This design was run with a modified .lib file in place of the original IHP SG13G2 PDK's. Gate delays, capacitances and power were changed (see the excerpt below), so these are not the results of the original IHP SG13G2. The PDK's .lef, .gds and wire RC files are unchanged.

`src/rtl/sweep_acq_uplink.sv`:
```
// Sweep acquisition uplink: buffers upstream acquisition words in a FIFO and,
// once per completed DAC step, sends a framed packet to a USB slave FIFO:
//   HEADER_WORD, {6'b0, DAC}, <SendCount payload words>, TRAILER_WORD
//
// Handshake: the downstream side uses a ready-low "full" flag. A word is
// written (UsbData_en high for one cycle) only if UsbFull was low in the
// preceding cycle; while UsbFull is high the FSM holds its state and no word
// is consumed. Upstream words carry a one-cycle valid (SweepACQData_en) with
// no backpressure; words arriving while the FIFO is full are dropped and flag
// Overflow.
module sweep_acq_uplink #(
  parameter int          FIFO_DEPTH   = 256,
  parameter logic [15:0] HEADER_WORD  = 16'hFF45,
  parameter logic [15:0] TRAILER_WORD = 16'hFF54
) (
  input  logic        Clk,
  input  logic        reset_n,
  input  logic [15:0] SweepACQData,
  input  logic        SweepACQData_en,
  input  logic        StepDone,
  input  logic [9:0]  CurrentDAC,
  output logic [15:0] UsbData,
  output logic        UsbData_en,
  input  logic        UsbFull,
  output logic        DataTransmitDone,
  output logic        Overflow,
  output logic        Busy,
  output logic [2:0]  dbg_state
);

  localparam int AW = $clog2(FIFO_DEPTH);

  localparam logic [2:0] S_IDLE    = 3'd0;
  localparam logic [2:0] S_HEADER  = 3'd1;
  localparam logic [2:0] S_DAC     = 3'd2;
  localparam logic [2:0] S_PAYLOAD = 3'd3;
  localparam logic [2:0] S_TRAILER = 3'd4;
  localparam logic [2:0] S_DONE    = 3'd5;

  // FIFO storage and pointers (pointers carry one extra wrap bit)
  logic [15:0] fifo_mem [FIFO_DEPTH];
  logic [AW:0] wr_ptr_q, wr_ptr_d;
  logic [AW:0] rd_ptr_q, rd_ptr_d;
  logic [AW:0] fifo_fill;
  logic        fifo_full;
  logic        fifo_empty;
  logic        fifo_wr;
  logic        fifo_rd;
  logic [15:0] fifo_rdata;

  // Step bookkeeping
  logic [15:0] acc_q, acc_d;
  logic [15:0] send_count_q, send_count_d;
  logic [9:0]  dac_q, dac_d;
  logic        pending_q, pending_d;
  logic        step_accept;

  // Frame in flight (copied from the step latches when the frame starts, so a
  // new StepDone can be latched while this frame is still going out)
  logic [15:0] remain_q, remain_d;
  logic [9:0]  frame_dac_q, frame_dac_d;
  logic [2:0]  state_q, state_d;

  // Registered outputs
  logic [15:0] usb_data_q, usb_data_d;
  logic        usb_en_q, usb_en_d;
  logic        done_q, done_d;
  logic        overflow_q, overflow_d;

  assign fifo_fill   = wr_ptr_q - rd_ptr_q;
  assign fifo_full   = (fifo_fill == (AW+1)'(FIFO_DEPTH));
  assign fifo_empty  = (fifo_fill == '0);
  assign fifo_wr     = SweepACQData_en && !fifo_full;
  assign fifo_rdata  = fifo_mem[rd_ptr_q[AW-1:0]];
  // A second StepDone while one is still waiting to start is ignored
  assign step_accept = StepDone && !pending_q;

  // FIFO pointer next-state
  always_comb begin
    wr_ptr_d = wr_ptr_q + {{AW{1'b0}}, fifo_wr};
    rd_ptr_d = rd_ptr_q + {{AW{1'b0}}, fifo_rd};
  end

  // Step accounting, frame sequencing and output word selection
  always_comb begin
    state_d      = state_q;
    pending_d    = pending_q;
    acc_d        = acc_q + {15'b0, fifo_wr};
    send_count_d = send_count_q;
    dac_d        = dac_q;
    remain_d     = remain_q;
    frame_dac_d  = frame_dac_q;
    usb_data_d   = usb_data_q;
    usb_en_d     = 1'b0;
    done_d       = 1'b0;
    fifo_rd      = 1'b0;
    overflow_d   = overflow_q | (SweepACQData_en & fifo_full) | (StepDone & pending_q);

    // A word accepted alongside StepDone belongs to the step that is closing
    if (step_accept) begin
      send_count_d = acc_q + {15'b0, fifo_wr};
      dac_d        = CurrentDAC;
      pending_d    = 1'b1;
      acc_d        = '0;
    end

    case (state_q)
      S_IDLE: begin
        if (pending_q) begin
          state_d     = S_HEADER;
          pending_d   = 1'b0;
          remain_d    = send_count_q;
          frame_dac_d = dac_q;
        end
      end
      S_HEADER: begin
        if (!UsbFull) begin
          usb_data_d = HEADER_WORD;
          usb_en_d   = 1'b1;
          state_d    = S_DAC;
        end
      end
      S_DAC: begin
        if (!UsbFull) begin
          usb_data_d = {6'b0, frame_dac_q};
          usb_en_d   = 1'b1;
          state_d    = (remain_q == 16'd0) ? S_TRAILER : S_PAYLOAD;
        end
      end
      S_PAYLOAD: begin
        // The empty guard only matters if counts and FIFO ever disagree
        if (!UsbFull && !fifo_empty) begin
          usb_data_d = fifo_rdata;
          usb_en_d   = 1'b1;
          fifo_rd    = 1'b1;
          remain_d   = remain_q - 16'd1;
          if (remain_q == 16'd1) state_d = S_TRAILER;
        end
      end
      S_TRAILER: begin
        if (!UsbFull) begin
          usb_data_d = TRAILER_WORD;
          usb_en_d   = 1'b1;
          state_d    = S_DONE;
        end
      end
      S_DONE: begin
        done_d  = 1'b1;
        state_d = S_IDLE;
      end
      default: state_d = S_IDLE;
    endcase
  end

  // FIFO storage write (data array needs no reset)
  always_ff @(posedge Clk) begin
    if (fifo_wr) fifo_mem[wr_ptr_q[AW-1:0]] <= SweepACQData;
  end

  // Control and output registers with asynchronous active-low reset
  always_ff @(posedge Clk or negedge reset_n) begin
    if (!reset_n) begin
      wr_ptr_q     <= '0;
      rd_ptr_q     <= '0;
      acc_q        <= '0;
      send_count_q <= '0;
      dac_q        <= '0;
      pending_q    <= 1'b0;
      remain_q     <= '0;
      frame_dac_q  <= '0;
      state_q      <= S_IDLE;
      usb_data_q   <= '0;
      usb_en_q     <= 1'b0;
      done_q       <= 1'b0;
      overflow_q   <= 1'b0;
    end else begin
      wr_ptr_q     <= wr_ptr_d;
      rd_ptr_q     <= rd_ptr_d;
      acc_q        <= acc_d;
      send_count_q <= send_count_d;
      dac_q        <= dac_d;
      pending_q    <= pending_d;
      remain_q     <= remain_d;
      frame_dac_q  <= frame_dac_d;
      state_q      <= state_d;
      usb_data_q   <= usb_data_d;
      usb_en_q     <= usb_en_d;
      done_q       <= done_d;
      overflow_q   <= overflow_d;
    end
  end

  assign UsbData          = usb_data_q;
  assign UsbData_en       = usb_en_q;
  assign DataTransmitDone = done_q;
  assign Overflow         = overflow_q;
  assign Busy             = (state_q != S_IDLE);
  assign dbg_state        = state_q;

endmodule

```
`config.mk`:
```
export PLATFORM = ihp-sg13g2
export DESIGN_NAME = sweep_acq_uplink
export DESIGN_NICKNAME = d
export VERILOG_FILES = /design/src/rtl/sweep_acq_uplink.sv
export SDC_FILE = /design/constraint.sdc
export NUM_CORES = 2
export LEC_CHECK = 0
export BUFFER_PORTS_ARGS = -buffer_cell sg13g2_buf_2
export CAP_MARGIN = 20
export CORE_AREA = 18 18 1050 1156
export DETAILED_ROUTE_END_ITERATION = 16
export DIE_AREA = 0 0 1068 1174
export GPL_TIMING_DRIVEN = 0
export LIB_FILES = /design/modified/sg13g2_stdcell_typ_1p20V_25C.lib
export PLACE_DENSITY = 0.47
export SYNTH_ARGS = -nofsm -noshare
export SYNTH_HDL_FRONTEND = slang
export SYNTH_SLANG_ARGS = --single-unit
```
`constraint.sdc`:
```
create_clock -name Clk -period 2.9 [get_ports Clk]
set_input_delay 0.145 -clock Clk [delete_from_list [all_inputs] [get_ports Clk]]
set_output_delay 0.145 -clock Clk [all_outputs]
set_load 0.03 [all_outputs]
```
`ihp-sg13g2_excerpts/config.mk`:
```
# From ihp-sg13g2/config.mk (excerpt)
# A value set with ?= is a default, which the design's own settings replace.
export DONT_USE_CELLS += \
sg13g2_lgcp_1 \
sg13g2_sighold \
sg13g2_slgcp_1 \
sg13g2_dfrbp_2
export IO_PLACER_V ?= Metal2
export IO_PLACER_H ?= Metal3
export MIN_ROUTING_LAYER    ?= Metal2
export MAX_ROUTING_LAYER    ?= Metal5
```
`ihp-sg13g2_excerpts/tech.lef`:
```
# From ihp-sg13g2/lef/sg13g2_tech.lef (excerpt)
LAYER Metal2
  TYPE ROUTING ;
  DIRECTION VERTICAL ;
  PITCH 0.48 ;
  WIDTH 0.20 ;
END Metal2
LAYER Metal3
  TYPE ROUTING ;
  DIRECTION HORIZONTAL ;
  PITCH 0.42 ;
  WIDTH 0.20 ;
END Metal3
LAYER Metal4
  TYPE ROUTING ;
  DIRECTION VERTICAL ;
  PITCH 0.48 ;
  WIDTH 0.20 ;
END Metal4
LAYER Metal5
  TYPE ROUTING ;
  DIRECTION HORIZONTAL ;
  PITCH 0.42 ;
  WIDTH 0.20 ;
END Metal5
# From ihp-sg13g2/lef/sg13g2_stdcell.lef (excerpt)
SITE CoreSite
  CLASS CORE ;
  SIZE 0.48 BY 3.78 ;
END CoreSite
```
`ihp-sg13g2_excerpts/setRC.tcl`:
```
# From ihp-sg13g2/setRC.tcl (excerpt)
# kohm/um and pF/um, for estimates until the routed wires are extracted.
set_layer_rc -layer Metal2 -resistance 2.53519E-03 -capacitance 1.69121E-04
set_layer_rc -layer Metal3 -resistance 1.54329E-03 -capacitance 1.82832E-04
set_layer_rc -layer Metal4 -resistance 6.31424E-04 -capacitance 1.66454E-04
set_layer_rc -layer Metal5 -resistance 6.84051E-04 -capacitance 8.57431E-05
set_wire_rc -signal -resistance 2.07259E-03 -capacitance 1.73072E-04
set_wire_rc -clock -resistance 2.48603E-03 -capacitance 1.44812E-04
```
`ihp-sg13g2_excerpts/modified/cells.lib`:
```
/* Modified .lib (not the original IHP SG13G2 values) */
/* Excerpt of the modified library that the flow read. It holds, for a selection of cell families,
   the type with the most total area after synthesis. It also covers part of the worst setup path
   after synthesis. Delay tables are given for some arcs of that path, cut to the rows and columns
   near its slews and loads. Of an arc's conditions, only those that set its delay on the path are
   kept. The other tables are samples, cut to their first index points. Other cells, attributes and
   tables are omitted. */
/* /design/modified/sg13g2_stdcell_typ_1p20V_25C.lib (modified) */
library (sg13g2_stdcell_typ_1p20V_25C) {
  delay_model : table_lookup;
  capacitive_load_unit (1,pf);
  leakage_power_unit : "1pW";
  time_unit : "1ns";
  voltage_unit : "1V";
  nom_voltage : 1.2;
  power_lut_template (POWER_7x7ds1) {
    variable_1 : input_transition_time;
    variable_2 : total_output_net_capacitance;
  }
  lu_table_template (TIMING_DELAY_7x7ds1) {
    variable_1 : input_net_transition;
    variable_2 : total_output_net_capacitance;
  }
  power_lut_template (passive_POWER_7x1ds1) {
    variable_1 : input_transition_time;
  }
  cell (sg13g2_a21oi_2) {
    area : 14.5152;
    pin (Y) {
      direction : "output";
      function : "!((A1*A2)+B1)";
      timing () {
        related_pin : "A1";
        timing_sense : negative_unate;
        timing_type : combinational;
        cell_fall (TIMING_DELAY_7x7ds1) {
          index_1 ("0.0186, 0.0966");
          index_2 ("0.001, 0.0468");
          values ( \
            "0.0353726, 0.130956", \
            "0.0624494, 0.172147" \
          );
        }
      }
    }
    pin (A1) {
      direction : "input";
      capacitance : 0.00528987;
    }
    pin (A2) {
      direction : "input";
      capacitance : 0.00553305;
    }
    pin (B1) {
      direction : "input";
      capacitance : 0.0051325;
    }
  }
  cell (sg13g2_a22oi_1) {
    area : 10.8486;
    cell_leakage_power : 248.568;
    pin (Y) {
      direction : "output";
      function : "!((A1*A2)+(B1*B2))";
    }
    pin (A1) {
      direction : "input";
      capacitance : 0.00282429;
    }
    pin (A2) {
      direction : "input";
      capacitance : 0.00281708;
    }
    pin (B1) {
      direction : "input";
      capacitance : 0.00276446;
    }
    pin (B2) {
      direction : "input";
      capacitance : 0.002744;
    }
  }
  cell (sg13g2_and2_1) {
    area : 9.072;
    cell_leakage_power : 152.747;
    pin (X) {
      direction : "output";
      function : "(A*B)";
    }
    pin (A) {
      direction : "input";
      capacitance : 0.00340703;
    }
    pin (B) {
      direction : "input";
      capacitance : 0.0033984;
    }
  }
  cell (sg13g2_and3_2) {
    area : 12.7008;
    pin (X) {
      direction : "output";
      function : "(A*B*C)";
      timing () {
        related_pin : "C";
        timing_sense : positive_unate;
        timing_type : combinational;
        cell_fall (TIMING_DELAY_7x7ds1) {
          index_1 ("0.0186, 0.0966");
          index_2 ("0.001, 0.0468, 0.078");
          values ( \
            "0.1041, 0.189227, 0.234857", \
            "0.156037, 0.2421, 0.287829" \
          );
        }
      }
    }
    pin (A) {
      direction : "input";
      capacitance : 0.00342298;
    }
    pin (B) {
      direction : "input";
      capacitance : 0.00338211;
    }
    pin (C) {
      direction : "input";
      capacitance : 0.00338731;
    }
  }
  cell (sg13g2_buf_8) {
    area : 23.5872;
    cell_leakage_power : 1447.72;
    pin (X) {
      direction : "output";
      function : "A";
      timing () {
        related_pin : "A";
        timing_sense : positive_unate;
        timing_type : combinational;
        cell_fall (TIMING_DELAY_7x7ds1) {
          index_1 ("0.0186, 0.0966");
          index_2 ("0.001, 0.1872");
          values ( \
            "0.0624104, 0.127298", \
            "0.099196, 0.165281" \
          );
        }
      }
      internal_power () {
        related_pin : "A";
        rise_power (POWER_7x7ds1) {
          index_1 ("0.0186, 0.0966, 0.174");
          index_2 ("0.001, 0.1872, 0.312");
          values ( \
            "0.0649546, 0.0723833, 0.0727591", \
            "0.063675, 0.0688155, 0.0705929", \
            "0.0644746, 0.0677396, 0.0681454" \
          );
        }
      }
    }
    pin (A) {
      direction : "input";
      capacitance : 0.0111355;
    }
  }
  cell (sg13g2_dfrbpq_1) {
    area : 48.9888;
    cell_leakage_power : 724.933;
    pin (Q) {
      direction : "output";
      function : "IQ";
      timing () {
        related_pin : "CLK";
        timing_sense : non_unate;
        timing_type : rising_edge;
        cell_rise (TIMING_DELAY_7x7ds1) {
          index_1 ("0.0186, 0.0966");
          index_2 ("0.001, 0.0234, 0.039");
          values ( \
            "0.204769, 0.290238, 0.346982", \
            "0.253987, 0.34021, 0.397106" \
          );
        }
      }
    }
    pin (CLK) {
      direction : "input";
      capacitance : 0.00318513;
      internal_power () {
        rise_power (passive_POWER_7x1ds1) {
          index_1 ("0.0186, 0.0966");
          values ( \
            "0.0202156, 0.0195087" \
          );
        }
      }
    }
    pin (D) {
      direction : "input";
      capacitance : 0.00163256;
    }
    pin (RESET_B) {
      direction : "input";
      capacitance : 0.00584966;
    }
    ff (IQ,IQN) {
      clear : "RESET_B'";
      clocked_on : "CLK";
      next_state : "D";
    }
  }
  cell (sg13g2_inv_1) {
    area : 5.4432;
    cell_leakage_power : 88.8345;
    pin (Y) {
      direction : "output";
      function : "!(A)";
    }
    pin (A) {
      direction : "input";
      capacitance : 0.00286745;
    }
  }
  cell (sg13g2_inv_8) {
    area : 18.144;
    pin (Y) {
      direction : "output";
      function : "!(A)";
      timing () {
        related_pin : "A";
        timing_sense : negative_unate;
        timing_type : combinational;
        cell_fall (TIMING_DELAY_7x7ds1) {
          index_1 ("0.0186, 0.0966");
          index_2 ("0.001, 0.1872");
          values ( \
            "0.0160965, 0.0730375", \
            "0.0313956, 0.119065" \
          );
        }
      }
    }
    pin (A) {
      direction : "input";
      capacitance : 0.0224507;
    }
  }
  cell (sg13g2_mux2_1) {
    area : 18.144;
    cell_leakage_power : 433.557;
    pin (X) {
      direction : "output";
      function : "(!S*A0)+(S*A1)";
      timing () {
        related_pin : "S";
        timing_sense : negative_unate;
        timing_type : combinational;
        when : "(A0 * !A1)";
        cell_rise (TIMING_DELAY_7x7ds1) {
          index_1 ("0.0186, 0.0966, 0.174");
          index_2 ("0.001, 0.0234");
          values ( \
            "0.10285, 0.164476", \
            "0.132488, 0.194206", \
            "0.15092, 0.212615" \
          );
        }
      }
      internal_power () {
        related_pin : "S";
        rise_power (POWER_7x7ds1) {
          index_1 ("0.0186, 0.0966, 0.174");
          index_2 ("0.001, 0.0234, 0.039");
          values ( \
            "0.0100752, 0.0104977, 0.0105282", \
            "0.00997383, 0.0103749, 0.0104397", \
            "0.0099392, 0.0102617, 0.01033" \
          );
        }
      }
    }
    pin (A0) {
      direction : "input";
      capacitance : 0.00278055;
    }
    pin (A1) {
      direction : "input";
      capacitance : 0.00288461;
    }
    pin (S) {
      direction : "input";
      capacitance : 0.00505031;
    }
  }
  cell (sg13g2_nand2b_1) {
    area : 9.072;
    cell_leakage_power : 142.766;
    pin (Y) {
      direction : "output";
      function : "!(!A_N*B)";
      timing () {
        related_pin : "A_N";
        timing_sense : positive_unate;
        timing_type : combinational;
        cell_rise (TIMING_DELAY_7x7ds1) {
          index_1 ("0.0186, 0.0966, 0.174");
          index_2 ("0.001, 0.0234");
          values ( \
            "0.0520899, 0.117563", \
            "0.0854411, 0.151485", \
            "0.106475, 0.173123" \
          );
        }
      }
    }
    pin (A_N) {
      direction : "input";
      capacitance : 0.00273546;
    }
    pin (B) {
      direction : "input";
      capacitance : 0.00369095;
    }
  }
  cell (sg13g2_nor2_1) {
    area : 7.2576;
    cell_leakage_power : 191.553;
    pin (Y) {
      direction : "output";
      function : "!(A+B)";
    }
    pin (A) {
      direction : "input";
      capacitance : 0.00322312;
    }
    pin (B) {
      direction : "input";
      capacitance : 0.0030942;
    }
  }
  cell (sg13g2_nor2b_2) {
    area : 12.7008;
    pin (Y) {
      direction : "output";
      function : "!(A+!B_N)";
      timing () {
        related_pin : "B_N";
        timing_sense : positive_unate;
        timing_type : combinational;
        cell_fall (TIMING_DELAY_7x7ds1) {
          index_1 ("0.0186, 0.0966, 0.174");
          index_2 ("0.001, 0.0468");
          values ( \
            "0.0574407, 0.106417", \
            "0.0876088, 0.137446", \
            "0.107815, 0.158797" \
          );
        }
      }
    }
    pin (A) {
      direction : "input";
      capacitance : 0.00601195;
    }
    pin (B_N) {
      direction : "input";
      capacitance : 0.0028413;
    }
  }
  cell (sg13g2_o21ai_1) {
    area : 9.072;
    cell_leakage_power : 158.3;
    pin (Y) {
      direction : "output";
      function : "!((A1+A2)*B1)";
      timing () {
        related_pin : "A1";
        timing_sense : negative_unate;
        timing_type : combinational;
        cell_rise (TIMING_DELAY_7x7ds1) {
          index_1 ("0.0186, 0.0966, 0.174");
          index_2 ("0.001, 0.0234, 0.039");
          values ( \
            "0.0895676, 0.29966, 0.443519", \
            "0.127767, 0.343083, 0.48732", \
            "0.152605, 0.380245, 0.525011" \
          );
        }
      }
    }
    pin (A1) {
      direction : "input";
      capacitance : 0.00404586;
    }
    pin (A2) {
      direction : "input";
      capacitance : 0.00400872;
    }
    pin (B1) {
      direction : "input";
      capacitance : 0.00385156;
    }
  }
  cell (sg13g2_or4_1) {
    area : 14.5152;
    cell_leakage_power : 147.69;
    pin (X) {
      direction : "output";
      function : "(A+B+C+D)";
      timing () {
        related_pin : "A";
        timing_sense : positive_unate;
        timing_type : combinational;
        cell_rise (TIMING_DELAY_7x7ds1) {
          index_1 ("0.0186, 0.0966");
          index_2 ("0.001, 0.0234");
          values ( \
            "0.082411, 0.167373", \
            "0.134969, 0.219744" \
          );
        }
      }
    }
    pin (A) {
      direction : "input";
      capacitance : 0.00302778;
    }
    pin (B) {
      direction : "input";
      capacitance : 0.00292167;
    }
    pin (C) {
      direction : "input";
      capacitance : 0.00288334;
    }
    pin (D) {
      direction : "input";
      capacitance : 0.00278728;
    }
  }
  cell (sg13g2_tiehi) {
    area : 7.2576;
    cell_leakage_power : 106.261;
    pin (L_HI) {
      direction : "output";
      function : "1";
    }
  }
  cell (sg13g2_xnor2_1) {
    area : 14.5152;
    cell_leakage_power : 416.801;
    pin (Y) {
      direction : "output";
      function : "!(A^B)";
      timing () {
        related_pin : "A";
        timing_sense : non_unate;
        timing_type : combinational;
        cell_rise (TIMING_DELAY_7x7ds1) {
          index_1 ("0.0186, 0.0966, 0.174");
          index_2 ("0.001, 0.0234, 0.039");
          values ( \
            "0.0707149, 0.24234, 0.359251", \
            "0.106519, 0.284158, 0.401543", \
            "0.128761, 0.320277, 0.438676" \
          );
        }
      }
    }
    pin (A) {
      direction : "input";
      capacitance : 0.00545314;
    }
    pin (B) {
      direction : "input";
      capacitance : 0.00493566;
    }
  }
}
```
The following results are with the modified .lib, not the original.
=== Word level (Yosys, flattened, before mapping) ===
Memory sizes are Yosys's and may differ from the RTL's.
Index checks and enable logic that the tools add are counted.

* Multiplexer cells: 27
* Bitwise logic cells: 4
* $add $sub $neg: 5
* Reductions and logical operators: 18
* Equality and inequality tests: 13

{| class="wikitable"
|+ Operator list
! cell !! number
|-
| 16-bit two-way mux || 7
|-
| 16-bit one-hot mux with 4 select lines || 1
|-
| 16-bit one-hot mux with 2 select lines || 1
|-
| 3-bit two-way mux || 7
|-
| 9-bit by 1-bit adder with 9-bit output || 2
|-
| 16-bit by 1-bit adder with 16-bit output || 1
|-
| 16-bit by 1-bit equality test with 1-bit output (second input constant) || 1
|-
| 16-bit zero test || 1
|-
| 16-bit by 1-bit subtractor with 16-bit output (second input constant) || 1
|-
| 3-bit one-hot mux with 5 select lines || 1
|-
| 2-bit != test (second input constant) || 6
|-
| 9-bit equality test (second input constant) || 1
|-
| 9-bit zero test || 1
|-
| 1-bit two-way mux || 9
|-
| 9-bit subtractor || 1
|-
| 3-bit by 2-bit equality test with 1-bit output (second input constant) || 2
|-
| 3-bit equality test (second input constant) || 2
|-
| 6-bit AND reduction || 1
|-
| 5-bit AND reduction || 1
|-
| 1-bit zero test || 4
|-
| 4-bit nonzero test || 1
|-
| 3-bit by 1-bit equality test with 1-bit output (second input constant) || 1
|-
| 1-bit logical AND || 3
|-
| 3-bit zero test || 1
|-
| other kinds (8) || 10
|}

* Memory bits (writable): 4096
* Output and inout port bits: 23
* Memories kept: 1
* Logic and storage cells: 81
* Flip-flop bits (word level): 109
* Bits of input ports: 31

{| class="wikitable"
|+ Memory list
! name !! depth !! bits a word !! read ports !! clocked after Yosys merged registers in !! write ports !! line !! source
|-
| fifo_mem || 256 || 16 || 1 || 0 || 1 || 41 || <nowiki>logic [15:0] fifo_mem [FIFO_DEPTH];</nowiki>
|}

=== Logic depth before layout (Yosys ltp) ===
* Depth in word-level cells: 7
* Mapped depth: 17
* Mapped depth without buffers: 8

=== Worst setup path after synthesis ===
OpenSTA, ideal clock, no wires.

* Path kind: register to register
* Start: register rd_ptr_q[2]
* End: memory fifo_mem[241][10]
* Stages on the path, launching flop included: 18
* Clock period less this slack: 2.109 ns
* Path buffers: 9
* Arrival: 1.954 ns
* Library setup time: 0.155 ns
* Slack: 0.791 ns
* Required time: 2.745 ns
* Cells stage by stage: dfrbpq_1 buf_16 inv_8 buf_16 a221oi_1 and4_2 buf_8 a21oi_2 buf_8 and3_2 buf_8 and2_2 buf_8 buf_16 nor2b_2 buf_8 buf_16 mux2_1

* Word-level cells in the longest chain between the ends: 6

{| class="wikitable"
|+ RTL lines
! element !! line !! source
|-
| from (decl) || 43 || <nowiki>logic [AW:0] rd_ptr_q, rd_ptr_d;</nowiki>
|-
| from (signal assigned) || 178 || <nowiki>rd_ptr_q <= rd_ptr_d;</nowiki>
|-
| 9-bit subtractor || 70 || <nowiki>assign fifo_fill = wr_ptr_q - rd_ptr_q;</nowiki>
|-
| 9-bit equality test || 71 || <nowiki>assign fifo_full = (fifo_fill == (AW+1)'(FIFO_DEPTH));</nowiki>
|-
| 1-bit zero test || 73 || <nowiki>assign fifo_wr = SweepACQData_en && !fifo_full;</nowiki>
|-
| 1-bit logical AND || 73 ||
|-
| 1-bit two-way mux || 157 || <nowiki>if (fifo_wr) fifo_mem[wr_ptr_q[AW-1:0]] <= SweepACQData;</nowiki>
|-
| 1-bit two-way mux (implied by the code) || 157 ||
|-
| to (decl) || 41 ||
|}

Every way passes these cells.

=== Worst setup path after layout ===
* Start: register rd_ptr_q[1]
* End: register usb_data_q[1], in the netlist UsbData[1]

* Word-level cells in the longest chain between the ends: 6
* Elaborated cells between the ends (all ways): 9
* Classes of those cells: 1 x add/sub; 1 x eq/ne; 2 x mux; 4 x reduce/logical; 1 x memory

{| class="wikitable"
|+ RTL lines
! element !! line !! source
|-
| 9-bit subtractor || 70 ||
|-
| 9-bit zero test || 72 || <nowiki>assign fifo_empty = (fifo_fill == '0);</nowiki>
|-
| 1-bit zero test || 132 || <nowiki>if (!UsbFull && !fifo_empty) begin</nowiki>
|-
| 1-bit logical AND || 132 ||
|-
| 2-bit != test (no line) || -- ||
|-
| 5-bit AND reduction (no line) || -- ||
|-
| to (signal assigned) || 186 || <nowiki>usb_data_q <= usb_data_d;</nowiki>
|-
| to (decl) || 65 || <nowiki>logic [15:0] usb_data_q, usb_data_d;</nowiki>
|}

Several ways; a longest one is shown, not always the timed one. The select of a mux whose other input is x is not followed.
A chain may end at the register's enable or synchronous reset.

=== Cells and area after synthesis, for the excerpt's cell types ===
{| class="wikitable"
|+ Instances and area
! cell !! number !! total area (um2)
|-
| dfrbpq_1 || 4205 || 205997.9
|-
| mux2_1 || 4231 || 76767.3
|-
| buf_8 || 428 || 10095.3
|-
| o21ai_1 || 393 || 3565.3
|-
| nand2b_1 || 273 || 2476.7
|-
| a22oi_1 || 206 || 2234.8
|-
| nor2_1 || 268 || 1945.0
|-
| and2_1 || 64 || 580.6
|-
| xnor2_1 || 20 || 290.3
|-
| inv_1 || 32 || 174.2
|-
| or4_1 || 9 || 130.6
|-
| nor2b_2 || 3 || 38.1
|-
| a21oi_2 || 2 || 29.0
|-
| and3_2 || 2 || 25.4
|-
| inv_8 || 1 || 18.1
|-
| tiehi || 1 || 7.3
|-
| types not in the excerpt (29) || 2998 || 57979.2
|-
| all cells || 13136 || 362355.1
|}

=== Worst setup path after synthesis, arc by arc ===
OpenSTA, ideal clock, no wires.

* Path kind: register to register
* Clock arrival at the launching flip-flop: 0.0000 ns

{| class="wikitable"
|+ Arcs
! cell !! timing arc !! edge in and out !! input slew (ns) !! load capacitance (pF) !! arc delay (ns) !! arrival at the output (ns)
|-
| dfrbpq_1 || CLK->Q || rise->rise || 0.0000 || 0.0225 || 0.2750 || 0.2750
|-
| buf_16 || A->X || rise->rise || 0.1308 || 0.0708 || 0.1174 || 0.3924
|-
| inv_8 || A->Y || rise->fall || 0.0358 || 0.0218 || 0.0266 || 0.4190
|-
| buf_16 || A->X || fall->fall || 0.0178 || 0.0338 || 0.0679 || 0.4869
|-
| a221oi_1 || B1->Y || fall->rise || 0.0221 || 0.0034 || 0.1158 || 0.6027
|-
| and4_2 || C->X || rise->rise || 0.1103 || 0.0113 || 0.2790 || 0.8818
|-
| buf_8 || A->X || rise->rise || 0.0744 || 0.0222 || 0.0904 || 0.9721
|-
| a21oi_2 || A1->Y || rise->fall || 0.0268 || 0.0110 || 0.0593 || 1.0315
|-
| buf_8 || A->X || fall->fall || 0.0699 || 0.0212 || 0.0937 || 1.1252
|-
| and3_2 || C->X || fall->fall || 0.0250 || 0.0110 || 0.1269 || 1.2520
|-
| buf_8 || A->X || fall->fall || 0.0435 || 0.0229 || 0.0818 || 1.3339
|-
| and2_2 || A->X || fall->fall || 0.0247 || 0.0110 || 0.1101 || 1.4439
|-
| buf_8 || A->X || fall->fall || 0.0423 || 0.0426 || 0.0882 || 1.5321
|-
| buf_16 || A->X || fall->fall || 0.0318 || 0.0631 || 0.0797 || 1.6118
|-
| nor2b_2 || B_N->Y || fall->fall || 0.0278 || 0.0110 || 0.0717 || 1.6834
|-
| buf_8 || A->X || fall->fall || 0.0286 || 0.0518 || 0.0849 || 1.7683
|-
| buf_16 || A->X || fall->fall || 0.0347 || 0.0500 || 0.0787 || 1.8470
|-
| mux2_1 || S->X || fall->rise || 0.0255 || 0.0016 || 0.1072 || 1.9542
|}

* Arrival: 1.9542 ns
* Required time: 2.7450 ns
* Slack: 0.7908 ns

The following results are with the modified .lib, not the original.
==> summary by stage <==
Critical path
STA classifies the critical path endpoint as a flip-flop. For the worst setup path, the data required time is 3.39 ns. The worst setup path is launched from a flip-flop. The data arrival time of the worst path is 5.39 ns. The number of cells on the worst reg-to-reg path is 16.

The maximum fanout along the worst path is 6. The launching point of the worst reg2reg path is rd_ptr_q[1]$_DFF_PN0_. The slack of the worst reg-to-reg path is -2.00 ns.

The critical path is of the flip-flop to flip-flop type. In this run the critical register-to-register path is captured at UsbData[1]$_DFFE_PN0P_.

Clock network
The clock transition time at the flip-flop clock pins of the worst setup and hold paths is 0.03 ns. The number of clock buffers inserted by TritonCTS is 723. CTS saw 4205 sinks. At the later pin of the worst-skew pair, clock insertion delay measures 0.69 ns. TritonCTS built the clock tree. The deepest clock path buffer count is 5.

Clock tree synthesis selected as its root buffer the cell buf_16. The number of H-tree levels is 7.

Power
The peak supply drop is 56300 uV. The leakage power total is 87.4 uW. After layout, the design draws a total of 361000 uW. The power density over the cells is 780 mW/mm^2.

Floorplan
The die extent in x is 1070 um. The initial utilization of the core area, before any placement, comes to 0.310. The core region is 1.17 mm^2. The I/O pin total is 54. From bottom edge to top edge, the die measures 1170 um. The area enclosed by the die boundary is 1.25 mm^2. The floorplan has 300 rows. For this floorplan the total number of well-tap instances is 0.

GRT
For this run the aggregate overflow at the end of global routing stands at 0. The Metal3 track utilization from global routing is 0.308. The initial antenna violation count was 227.

The via count of the first global-routing pass was 138k. The first-pass GRT wire length is 2220000 um. Across every metal layer, demand over resource in global routing totals 0.187. After global routing, the most crowded layer is Metal2. The largest net degree at the start of global routing is 17.

The Metal2 usage is 0.374. For this run, global-route usage on Metal4 was measured as 0.0601.

Logic synthesis
The area fraction in compound gates after synthesis came to 0.0232. The mean cell area of the mapped netlist is 27.6 um^2. The share of synthesized cell area in and, or, nand and nor gates is 0.0307.

The area share of the largest cell type after synthesis is 0.568. The largest area contributor in the netlist is dfrbpq_1. After synthesis, the largest family of logic cells by area is multiplexers.

The count of synthesis-stage warnings from yosys is 1. The distinct cell type count of the synthesized netlist is 45. The portion of the post-synthesis area used by sequential elements is 0.568. In the synthesized netlist the dominant register cell turns out to be dfrbpq_1. The cell area after technology mapping is 0.362 mm^2. Of the total synthesized cell area, the portion taken by XOR and XNOR cells is 0.00152. Counting every instance in the synthesized netlist gives 13.1k.

The number of synthesized register bits is 4205. After synthesis, the cell types taking the most area are dfrbpq_1 57%, mux2_1 21%, mux4_1 10%, buf_8 2.8%, buf_4 1.3%. Measured against the total synthesized area, the mux share comes to 0.315.

Detailed routing
The wire length after detailed routing is 1890000 um. The vias per cell is 7.58. Detailed routing inserted a total of 152k vias.

After the first detailed-routing iteration, the DRC count stood at 22.6k. Once detail routing completed, the nets flagged for antenna violations numbered 0. The first TritonRoute pass finished after 7 iterations. For this run, design rule violations remaining after detail routing come to 0. After detailed routing, the average wire length per cell comes to 94.4 um.

Finish
The area of all sequential standard cells is 0.206 mm^2. The layout has 68.1k filler cells. Summing all multi-input logic gate instances after layout gives 0.135 mm^2. In the final layout, the share of cells above drive strength 1 is 0.138.

The count of nets after finishing is 19.9k. Compared with the post-synthesis result, the final layout area differs by 27.7%.

STA
Setup repair after global routing could not meet its margin everywhere. The worst clock skew is 0.0608 ns. The clock period minus worst slack is 4.90 ns. The peak clock frequency supported by timing is 204 MHz. In the post-route analysis, the smallest setup slack over all paths is -2.00 ns. The number of max-fanout violations in the final report is 21.

The final hold violation count is 0. The slew at the pin with the worst max-slew slack is 2.16 ns. The number of max-slew violations in the final report came to 0.

The fraction of the cycle the final worst path needs is 1.69. In this run the tightest slew margin relative to its limit is 0.140. The number of setup violations in the final report is 2357.

Placed design
The count of input and output buffers is 36. Routability-driven placement finished with a final weighted congestion of 0.588. The placed wire-length estimate after detailed placement is 1590000 um. Before CTS, the worst setup slack after placement is -5.61 ns.

Job
The number of max-cap violations is 0.

Hold path
The path category of the worst min-delay check is input pin to asynchronous set/reset pin.

Run status
The run finished, with violations left. The final reports fail on fanout limit, setup timing.
==> cells in the mapped netlist (64+ instances only) <==
library cell / number
buf_1: 602
a22oi_1: 206
buf_2: 187
nand2_1: 207
nor2_1: 268
a221oi_1: 93
buf_4: 326
mux4_1: 981
nand2_2: 64
dfrbpq_1: 4205
mux2_1: 4231
nand2b_1: 273
o21ai_1: 393
buf_8: 428
a21oi_1: 117
and2_1: 64
nand3_1: 81
==> sequential cells by signal, summed over array words and instances, names as in the netlist <==
signal	cells
dac_q	10
UsbData	16
UsbData_en	1
frame_dac_q	10
pending_q	1
Overflow	1
dbg_state	3
wr_ptr_q	9
send_count_q	16
rd_ptr_q	9
DataTransmitDone	1
fifo_mem	4096
acc_q	16
remain_q	16
==> placed cells by master (no fill, tap or decap), drive strengths merged, types with 10 or more instances in the layout <==
master,count
mux2,4231
nor4,37
dlygate4sd3,56
tiehi,4096
and2,65
a221oi,93
or3,10
mux4,981
xor2,18
dfrbpq,4205
nand3,81
nor3,55
a21oi,119
nor2,316
nand2,271
buf,4166
nand4,50
antennanp,165
o21ai,393
nor2b,48
xnor2,20
a22oi,206
or2,14
nand2b,276
inv,35
a21o,14
==> how the worst max path moves through the flow <==
stage                                       end  slack [ns]  cells after the start             startpoint
CTS                      UsbData[1]$_DFFE_PN0P_       -1.68                     18  rd_ptr_q[2]$_DFF_PN0_
global route             UsbData[1]$_DFFE_PN0P_       -1.94                     20  rd_ptr_q[2]$_DFF_PN0_
global placement         UsbData[1]$_DFFE_PN0P_       -3.19                     12  rd_ptr_q[2]$_DFF_PN0_
detailed placement       UsbData[1]$_DFFE_PN0P_       -5.61                     21  rd_ptr_q[2]$_DFF_PN0_
floorplan           fifo_mem[241][10]$_DFFE_PP_        0.79                     17  rd_ptr_q[2]$_DFF_PN0_
finish                   UsbData[1]$_DFFE_PN0P_       -2.00                     16  rd_ptr_q[1]$_DFF_PN0_
==> final cells by class <==
cell class,count,share of cell area
flip-flops and latches,4205,0.445
multi-input cells,7330,0.291
clock buffers,738,0.0723
repair buffers,1923,0.0651
tie cells,4096,0.0643
plain buffers,1561,0.0595
diodes,165,0.00194
inverters,35,0.000471
==> worst max-delay path, cell delays in order, from the launching register on <==
cell and delay, ns:
dfrbpq_2 0.25, buf_8 0.10, buf_16 0.07, buf_16 0.06, buf_1 0.13, buf_1 0.16, buf_4 0.24, buf_4 0.25
buf_2 0.30, buf_4 0.26, buf_8 0.16, mux4_1 0.15, mux4_1 0.21, o21ai_1 0.22, o21ai_1 1.70, a221oi_1 0.31
nor3_1 0.11
==> cells by family (layout without fill, tap and decap cells) <==
kind of cell,count (synthesis),after routing
compound gates,825,825
xor+xnor,38,38
buf+inv,1600,4257
flops,4205,4205
mux,5212,5212
other cells,1,4261
simple gates,1255,1255
==> power breakdown <==
| part | internal [uW] | total, uW | switching, uW |
|---|---|---|---|
| registers | 161000 | 164000 | 2680 |
| logic | 52400 | 108000 | 55400 |
| clock network | 65300 | 88800 | 23400 |
| total | 279000 | 361000 | 81400 |
==> stage by stage <==
step / instances / utilization / TNS, ns / area [um^2] / hold slack [ns]
after CTS: 19600 / 0.387 / -1670.42 / 452000 / 0.0258
final: 20100 / 0.395 / -889.00 / 463000 / 0.330
after floorplan: 17200 / - / 0 / 392000 / 0.258
after global routing: 20000 / 0.395 / -939.88 / 462000 / 0.0235
after detailed placement: 18700 / 0.349 / -4679.60 / 408000 / 0.341
after global placement: 17300 / 0.335 / -660.87 / 392000 / 0.344
==> routing by layer <==
layer / up-vias / wire length (um)
Metal1: 62200 / -
Metal2: 76500 / 750000
Metal3: 11500 / 847000
Metal4: 1648 / 247000
Metal5: - / 48900
==> repair_timing <==
item / 4_1_cts / 5_1_grt
endpoints found under the setup margin: 4153 / 2846
resized for setup: 1093 / 677
pin swaps: 64 / 120
gates cloned: 0 / 0
setup buffers: 142 / 250
hold endpoints to repair: 101 / 10
hold buffers: 51 / 5
Note: power is estimated with default switching activity, not from simulation.
